File: src/rtl/matrix_addsub_seq.sv
// matrix_addsub_seq
// Sequential add/subtract of two square signed matrices (N x N, N = matrix_size+2,
// N <= MAX_DIM), dense row-major packing, LANES elements written per clock.
// Optional build macro: MATRIX_ADDSUB_SAT_EN -- when defined, overflowing elements
// saturate to the DATA_W signed limits; otherwise they wrap by truncation.
// ovf_mask / overflow behave the same in both builds.
module matrix_addsub_seq #(
    parameter int DATA_W  = 8,
    parameter int MAX_DIM = 5,
    parameter int LANES   = 1
) (
    input  logic                              clk,
    input  logic                              rst,
    input  logic                              start,
    input  logic                              op,
    input  logic [2:0]                        matrix_size,
    input  logic [MAX_DIM*MAX_DIM*DATA_W-1:0] matrix_A,
    input  logic [MAX_DIM*MAX_DIM*DATA_W-1:0] matrix_B,
    output logic                              busy,
    output logic                              done,
    output logic                              size_err,
    output logic [MAX_DIM*MAX_DIM*DATA_W-1:0] result_out,
    output logic                              overflow,
    output logic [MAX_DIM*MAX_DIM-1:0]        ovf_mask
);

    localparam int ELEMS = MAX_DIM * MAX_DIM;
    localparam int MAT_W = ELEMS * DATA_W;
    // Element counters: N*N <= 81 and index never exceeds 81+LANES, so 8 bits suffice
    localparam logic [3:0] MAX_N = 4'(MAX_DIM);

    typedef enum logic [1:0] {
        ST_IDLE = 2'd0,
        ST_RUN  = 2'd1,
        ST_DONE = 2'd2
    } state_e;

    // Sign-extended add or subtract; the DATA_W+1 bit result is always exact
    function automatic logic [DATA_W:0] wide_addsub(input logic [DATA_W-1:0] a,
                                                    input logic [DATA_W-1:0] b,
                                                    input logic              sub);
        logic [DATA_W:0] a_x;
        logic [DATA_W:0] b_x;
        a_x = {a[DATA_W-1], a};
        b_x = {b[DATA_W-1], b};
        if (sub) begin
            wide_addsub = a_x - b_x;
        end else begin
            wide_addsub = a_x + b_x;
        end
    endfunction

    // Exact result does not fit DATA_W bits when its top two bits disagree
    function automatic logic is_ovf(input logic [DATA_W:0] s);
        is_ovf = s[DATA_W] ^ s[DATA_W-1];
    endfunction

    // Reduce an exact result to DATA_W bits (saturating or wrapping)
    function automatic logic [DATA_W-1:0] fit_elem(input logic [DATA_W:0] s);
`ifdef MATRIX_ADDSUB_SAT_EN
        if (!is_ovf(s)) begin
            fit_elem = s[DATA_W-1:0];
        end else if (s[DATA_W]) begin
            fit_elem = {1'b1, {(DATA_W-1){1'b0}}};
        end else begin
            fit_elem = {1'b0, {(DATA_W-1){1'b1}}};
        end
`else
        fit_elem = s[DATA_W-1:0];
`endif
    endfunction

    state_e             state_q, state_d;
    logic [MAT_W-1:0]   a_q, a_d;
    logic [MAT_W-1:0]   b_q, b_d;
    logic               op_q, op_d;
    logic [7:0]         nn_q, nn_d;
    logic [7:0]         idx_q, idx_d;
    logic [MAT_W-1:0]   result_q, result_d;
    logic [ELEMS-1:0]   ovf_mask_q, ovf_mask_d;
    logic               busy_q, busy_d;
    logic               done_q, done_d;
    logic               size_err_q, size_err_d;

    logic [3:0]         n_s;
    logic [7:0]         nn_s;
    logic               last_s;
    logic [7:0]         lane_idx_s [LANES];
    logic [DATA_W-1:0]  lane_res_s [LANES];
    logic               lane_ovf_s [LANES];

    // Requested dimension, its element count and the final-batch test
    always_comb begin
        n_s    = {1'b0, matrix_size} + 4'd2;
        nn_s   = {4'd0, n_s} * {4'd0, n_s};
        last_s = ((idx_q + 8'(LANES)) >= nn_q);
    end

    // Per-lane operand fetch and arithmetic for the batch starting at idx_q
    always_comb begin
        logic [MAT_W-1:0]  a_sh;
        logic [MAT_W-1:0]  b_sh;
        logic [DATA_W:0]   wide;
        a_sh = {MAT_W{1'b0}};
        b_sh = {MAT_W{1'b0}};
        wide = {(DATA_W+1){1'b0}};
        for (int l = 0; l < LANES; l++) begin
            lane_idx_s[l] = idx_q + 8'(l);
            a_sh          = a_q >> ({24'd0, lane_idx_s[l]} * DATA_W);
            b_sh          = b_q >> ({24'd0, lane_idx_s[l]} * DATA_W);
            wide          = wide_addsub(a_sh[DATA_W-1:0], b_sh[DATA_W-1:0], op_q);
            lane_res_s[l] = fit_elem(wide);
            lane_ovf_s[l] = is_ovf(wide);
        end
    end

    // Control FSM next state, operand capture and batch write-back
    always_comb begin
        logic hit;
        hit        = 1'b0;
        state_d    = state_q;
        a_d        = a_q;
        b_d        = b_q;
        op_d       = op_q;
        nn_d       = nn_q;
        idx_d      = idx_q;
        result_d   = result_q;
        ovf_mask_d = ovf_mask_q;
        busy_d     = busy_q;
        done_d     = 1'b0;
        size_err_d = size_err_q;
        case (state_q)
            ST_IDLE: begin
                if (start) begin
                    a_d        = matrix_A;
                    b_d        = matrix_B;
                    op_d       = op;
                    nn_d       = nn_s;
                    idx_d      = 8'd0;
                    result_d   = {MAT_W{1'b0}};
                    ovf_mask_d = {ELEMS{1'b0}};
                    if (n_s > MAX_N) begin
                        // Oversized request: report and finish without computing
                        size_err_d = 1'b1;
                        busy_d     = 1'b0;
                        done_d     = 1'b1;
                        state_d    = ST_DONE;
                    end else begin
                        size_err_d = 1'b0;
                        busy_d     = 1'b1;
                        done_d     = 1'b0;
                        state_d    = ST_RUN;
                    end
                end else begin
                    state_d = ST_IDLE;
                end
            end
            ST_RUN: begin
                // Each element takes the lane that maps onto it, if that lane is active
                for (int e = 0; e < ELEMS; e++) begin
                    for (int l = 0; l < LANES; l++) begin
                        hit = (lane_idx_s[l] == 8'(e)) && (8'(e) < nn_q);
                        result_d[e*DATA_W +: DATA_W] = hit ? lane_res_s[l]
                                                           : result_d[e*DATA_W +: DATA_W];
                        ovf_mask_d[e] = hit ? lane_ovf_s[l] : ovf_mask_d[e];
                    end
                end
                idx_d = idx_q + 8'(LANES);
                if (last_s) begin
                    busy_d  = 1'b0;
                    done_d  = 1'b1;
                    state_d = ST_DONE;
                end else begin
                    state_d = ST_RUN;
                end
            end
            ST_DONE: begin
                state_d = ST_IDLE;
            end
            default: begin
                busy_d  = 1'b0;
                state_d = ST_IDLE;
            end
        endcase
    end

    // State and output registers with asynchronous reset
    always_ff @(posedge clk or posedge rst) begin
        if (rst) begin
            state_q    <= ST_IDLE;
            a_q        <= {MAT_W{1'b0}};
            b_q        <= {MAT_W{1'b0}};
            op_q       <= 1'b0;
            nn_q       <= 8'd0;
            idx_q      <= 8'd0;
            result_q   <= {MAT_W{1'b0}};
            ovf_mask_q <= {ELEMS{1'b0}};
            busy_q     <= 1'b0;
            done_q     <= 1'b0;
            size_err_q <= 1'b0;
        end else begin
            state_q    <= state_d;
            a_q        <= a_d;
            b_q        <= b_d;
            op_q       <= op_d;
            nn_q       <= nn_d;
            idx_q      <= idx_d;
            result_q   <= result_d;
            ovf_mask_q <= ovf_mask_d;
            busy_q     <= busy_d;
            done_q     <= done_d;
            size_err_q <= size_err_d;
        end
    end

    assign busy       = busy_q;
    assign done       = done_q;
    assign size_err   = size_err_q;
    assign result_out = result_q;
    assign ovf_mask   = ovf_mask_q;
    assign overflow   = |ovf_mask_q;

endmodule

File: config.mk
export PLATFORM = ihp-sg13g2
export DESIGN_NAME = matrix_addsub_seq
export DESIGN_NICKNAME = d
export VERILOG_FILES = /design/src/rtl/matrix_addsub_seq.sv
export SDC_FILE = /design/constraint.sdc
export NUM_CORES = 2
export LEC_CHECK = 0
export BUFFER_PORTS_ARGS = -buffer_cell sg13g2_buf_2
export CORE_AREA = 25 25 355 358
export DETAILED_ROUTE_END_ITERATION = 10
export DIE_AREA = 0 0 380 383
export HOLD_SLACK_MARGIN = 0.08
export MAX_ROUTING_LAYER = Metal4
export PLACE_DENSITY = 0.78
export RECOVER_POWER = 50
export SYNTH_ARGS = -nofsm -noshare
export SYNTH_HDL_FRONTEND = slang
export SYNTH_SLANG_ARGS = --single-unit
File: constraint.sdc
create_clock -name clk -period 12.2 [get_ports clk]
set_input_delay 0.61 -clock clk [delete_from_list [all_inputs] [get_ports clk]]
set_output_delay 0.61 -clock clk [all_outputs]
set_load 0.02 [all_outputs]
Word-level counts from Yosys, hierarchy flattened
Cells that the tools add are included.
- bits in registers: 647
- output and inout bits: 229
- bits of input ports: 407
- logic and storage cells: 274
- bitwise gates (word level): 2
- muxes and demuxes: 69
- multiply operators: 1
- shift operators: 2
- equal/unequal tests: 53
- add/sub/neg operators: 4
- reductions and logical operators: 57
- $lt $le $gt $ge: 27
- operators with widths (cell ; number):
    case mux 200 bit (2 select lines) ; 1
    >> shifter 200 x 11 -> 8 bit ; 2
    two-way mux 8 bit ; 26
    two-way mux 200 bit ; 1
    AND reduction 3 bit ; 26
    == test 8 x 5 -> 1 bit (second input constant) ; 9
    less-than comparator 5 x 8 -> 1 bit (first input constant) ; 9
    == test 8 x 4 -> 1 bit (second input constant) ; 8
    less-than comparator 4 x 8 -> 1 bit (first input constant) ; 8
    inequality test 2 bit (second input constant) ; 27
    case mux 25 bit (2 select lines) ; 1
    == test 8 x 3 -> 1 bit (second input constant) ; 4
    less-than comparator 3 x 8 -> 1 bit (first input constant) ; 4
    two-way mux 1 bit ; 31
    logical AND 1 bit ; 25
    two-way mux 25 bit ; 1
    OR reduction 25 bit ; 1
    == test 8 x 2 -> 1 bit (second input constant) ; 2
    less-than comparator 1 x 8 -> 1 bit (first input constant) ; 2
    less-than comparator 2 x 8 -> 1 bit (first input constant) ; 2
    case mux 8 bit (2 select lines) ; 1
    adder 8 x 8 -> 9 bit ; 1
    two-way mux 9 bit ; 1
    subtractor 8 x 8 -> 9 bit ; 1
    other kinds (18) ; 21

Longest topological paths before layout
- depth after elaboration: 6
- depth in mapped cells: 22

Least setup slack after synthesis
OpenSTA, ideal clock, no wires.
- path kind: register to register
- start point: register idx_q[1]
- end point: register ovf_mask_q[21], in the netlist ovf_mask[21]
- cell stages (with the launch flop): 20
- data required time: 12.076 ns
- arrival time: 2.215 ns
- setup slack: 9.861 ns
- path buffers: 7
- cells stage by stage: dfrbpq_1 buf_8 buf_16 mux2_1 mux4_1 and2_1 a221oi_1 buf_2 and3_1 buf_4 a21oi_2 xnor2_1 a221oi_1 buf_4 nand2_2 and3_1 nor4_2 buf_8 buf_16 o21ai_1
- longest elaborated chain between the ends: 6
- elaborated cells on any way between the ends: 12
- RTL lines (what ; line ; source):
    from (decl) ; 78 ; logic [7:0] idx_q, idx_d;
    from (signal assigned) ; 207 ; idx_q <= idx_d;
    >> shifter 200 x 11 -> 8 bit (on tied branches) ; 109, 110 ;
    adder 8 x 8 -> 9 bit / subtractor 8 x 8 -> 9 bit (equally long branches) ; 49, 47 ;
    two-way mux 9 bit ; 46 ; if (sub) begin
    XOR 1 bit ; 55 ; is_ovf = s[DATA_W] ^ s[DATA_W-1];
    two-way mux 1 bit ; 165 ; ovf_mask_d[e] = hit ? lane_ovf_s[l] : ovf_mask_d[e];
    case mux 25 bit (2 select lines) ; 132 ; case (state_q)
    to (signal assigned) ; 197 ; ovf_mask_q <= {ELEMS{1'b0}};
    to (signal assigned) ; 209 ; ovf_mask_q <= ovf_mask_d;
    to (decl) ; 80 ; logic [ELEMS-1:0] ovf_mask_q, ovf_mask_d;
Several ways; a longest one is shown, not always the timed one. The select of a mux whose other input is x is not followed.
A chain may end at the register's enable or synchronous reset.

Final worst setup path
- start point: register idx_q[1]
- end point: register result_q[36], in the netlist result_out[36]
- longest elaborated chain between the ends: 5
- elaborated cells on any way between the ends: 11
- RTL lines (what ; line ; source):
    >> shifter 200 x 11 -> 8 bit (on tied branches) ; 109, 110 ;
    adder 8 x 8 -> 9 bit / subtractor 8 x 8 -> 9 bit (equally long branches) ; 49, 47 ;
    two-way mux 9 bit ; 46 ;
    two-way mux 8 bit ; 163 ; result_d[e*DATA_W +: DATA_W] = hit ? lane_res_s[l]
    case mux 200 bit (2 select lines) ; 132 ;
    to (signal assigned) ; 196 ; result_q <= {MAT_W{1'b0}};
    to (signal assigned) ; 208 ; result_q <= result_d;
    to (decl) ; 79 ; logic [MAT_W-1:0] result_q, result_d;
Several ways; a longest one is shown, not always the timed one. The select of a mux whose other input is x is not followed.

==> flow_metrics.tcl <==
set metrics [dict create \
    gr-usage-all-layers_pct 16.51 \
    diodes 0 \
    hpwl_mm 113.2 \
    cp-end-kind "flop" \
    hold_path_class "flop to flop" \
    final_cells 3094 \
    io_pins 636 \
    cap_violations 0 \
    gp_congestion 0.8003 \
    std_cell_rows 87 \
    dr_total_vias 21290 \
    cts_tree "built" \
    drive_gt1_share_pct 17.58 \
    status "complete, but fails checks" \
    fin_crit_sh_pct 39.71 \
    cp_common_cell "buf_1" \
    path_buf_inv 11 \
    remaining_drc_errors 0 \
    postSynthNetCount 2679 \
    avgSynthCellArea_um2 23.78 \
    p_seq_share_pct 45.4 \
    worstSetupPathType "flop to flop" \
    die_h_um 383 \
    yosys.cell_types.count 39 \
    p_leak_nw 3289 \
    clock-sinks 644 \
    first_global_vias 22740 \
    drv_fanout 1 \
    clockBufferDepth 3 \
    switchingPower_mw 2.711 \
    critPathRequiredTime_ns 12.45 \
    rsz0062_at_grt "no" \
    syn_to_final_growth_pct 18.70 \
    overflow 0 \
    grt_max_degree 17 \
    min_period_ns 4.845 \
    worstPathCellList "buf_1 > buf_1 > buf_1 > buf_1 > buf_1 > buf_1 > buf_1 > buf_1 > mux4_1 > mux2_1 > a22oi_1 > nand3_1 > nand2_1 > mux2_1 > a221oi_1 > nor2_1 > xnor2_1 > buf_1 > buf_1 > buf_1 > o21ai_1" \
    first_pass_iters 5 \
    syn-cell-area_mm2 0.05403 \
    core_area_mm2 0.1083 \
    ys_seq_area_share_pct 58.39 \
    wirelength_mm 138.8 \
    die-area_mm2 0.1455 \
    p_total_mw 9.405 \
    crit_path_start_kind "flop" \
    post-cts-setup-buffer-count 0 \
    die_w_um 380 \
    wl_per_cell_um 44.85 \
    antenna_found_initial 0 \
    routed_via_density 6.880 \
    antenna_left 0 \
    grt_pass1_wl_mm 195.5 \
    cts.repair.resized 0 \
    tightest_slew_ns 0.6689 \
    ys_seq_elements 644 \
    cts_made_buffers 98 \
    clkTransAtPathRegs_ns 0.02 \
    violations "fanout limit" \
    hold_viol_final 0 \
    max_freq_mhz 206.4 \
    h-tree-depth 4 \
    pwr-share-clk_pct 21.2 \
    peakVddDrop_mv 2.851 \
    io_buffer_count 635 \
    worstPathArrival_ns 5.10 \
    tapCellCount 0 \
    cts_root_buf "buf_16" \
    clock_latency_ns 0.38 \
    powerDensity_mw_per_mm2 146.6 \
    internal_power_mw 6.690 \
    slew_headroom_pct 73.32 \
    nets 3487 \
    start_util_pct 49.89 \
    reg2reg_slack_ns 7.36 \
    critPathMaxStageDelay_ns 0.45 \
    finalClockSkew_ns 0.06444 \
    finalSetupViolCount 0 \
    synth_ff_type "dfrbpq_1" \
    path_max_fanout 8 \
    fill_cells 5148 \
    cp_slowest_cell "xnor2_1" \
    dp_cells 2980 \
    combPwrFrac_pct 33.4 \
    critical_path.top_delay_family "buffers and inverters" \
    slew_viol_final 0 \
    yosysWarnings 1 \
    synth_cells 2272 \
    fin_setup_tns_ns 0 \
    cts_hold_buf 0 \
    swShare_pct 28.83 \
    drt_iter0_drc 1396 \
]
==> synth_stat cells (26+ instances only) <==
master	instances	share of area, %
nor3_1	29	0.49
mux2_1	564	19
buf_2	26	0.44
nor2_1	53	0.71
o21ai_1	176	3.0
buf_8	33	1.4
nand2_1	196	2.6
buf_1	128	1.7
mux4_1	70	4.9
nand3_1	34	0.57
dfrbpq_1	644	58
a21oi_1	39	0.65
and2_1	27	0.45
a22oi_1	31	0.62
==> flip-flops by register name, indices dropped and copies added, names as in the netlist <==
name and cells:
a_q 200, b_q 200, result_out 200, ovf_mask 25, idx_q 8, nn_q 6
busy 1, done 1, op_q 1, size_err 1, state_q 1
==> worst paths after layout <==
| check | start | to | depth (start not counted) |
|---|---|---|---|
| worst min-delay path | result_out[167]$_DFFE_PP0P_ | result_out[167]$_DFFE_PP0P_ | 2 |
| worst min register to register | result_out[167]$_DFFE_PP0P_ | result_out[167]$_DFFE_PP0P_ | 2 |
| worst max-delay path | idx_q[1]$_DFFE_PP0P_ | result_out[36]$_DFFE_PP0P_ | 21 |
| worst max register to register | idx_q[1]$_DFFE_PP0P_ | result_out[36]$_DFFE_PP0P_ | 21 |
| max in group asynchronous | rst | b_q[157]$_DFFE_PP0P_ | 10 |
| min in group asynchronous | rst | a_q[110]$_DFFE_PP0P_ | 2 |
==> cell families after synthesis <==
logic type / after synthesis / synth area share [%]
compound gates: 285 / 5.227
flops: 644 / 58.39
xor+xnor: 18 / 0.4836
simple gates: 451 / 7.187
buf+inv: 240 / 4.833
mux: 634 / 23.88
==> worst min-delay path, cell delays in order (launching register included) <==
cell,delay [ns]
dfrbpq_1,0.17
nand2_1,0.04
o21ai_1,0.04
==> area by class of cell <==
class	count	area (um^2)	share of cell area, %
Clock buffer	113	5126	7.993
Timing Repair Buffer	923	7437	11.60
Inverter	25	137.9	0.2150
Multi-Input combinational cell	1388	19870	30.98
Sequential cell	644	31550	49.20
Clock inverter	1	10.89	0.01698
==> power by group through the flow <==
stage / combinational [mW] / sequential, mW / clock [mW]
global placement: 3.05 / 4.26 / 0
global route: 3.38 / 4.33 / 2.07
CTS: 3.15 / 4.27 / 1.99
detailed placement: 3.11 / 4.29 / 0
floorplan: 2.73 / 4.34 / 0
finish: 3.14 / 4.27 / 1.99
==> cell usage in the layout, fill, tap and decap left out, types with 39 or more instances in the layout <==
cell type / count
o21ai_1: 176
nor2_1: 53
dfrbpq_1: 644
a21oi_1: 39
buf_1: 516
buf_16: 113
nand2_1: 196
buf_2: 407
mux4_1: 70
mux2_1: 564
==> per-stage QoR <==
step | util (%) | setup slack (ns) | cell area (um^2) | hold slack, ns
5_1_grt | 59.22 | 7.071 | 64130 | 0.1368
6_report | 59.22 | 7.355 | 64130 | 0.2806
4_1_cts | 59.60 | 7.356 | 64540 | 0.2832
3_3_place_gp | 54.86 | 7.502 | 59410 | 0.2735
2_1_floorplan | - | 0.5818 | 54030 | 0.2968
3_5_place_dp | 54.86 | 7.383 | 59410 | 0.2758
==> per-layer routing <==
metal   vias to the layer above  part of all wire, %  track usage [%]  routed length (um)
Metal5                        -                    0                -                   0
Metal4                        0                  3.3           0.4527                4641
Metal3                      617                   49            20.87               67380
Metal2                    10360                   48            27.17               66750
Metal1                    10310                    -                -                   -
No activity file was read; power rests on OpenSTA's default activity.
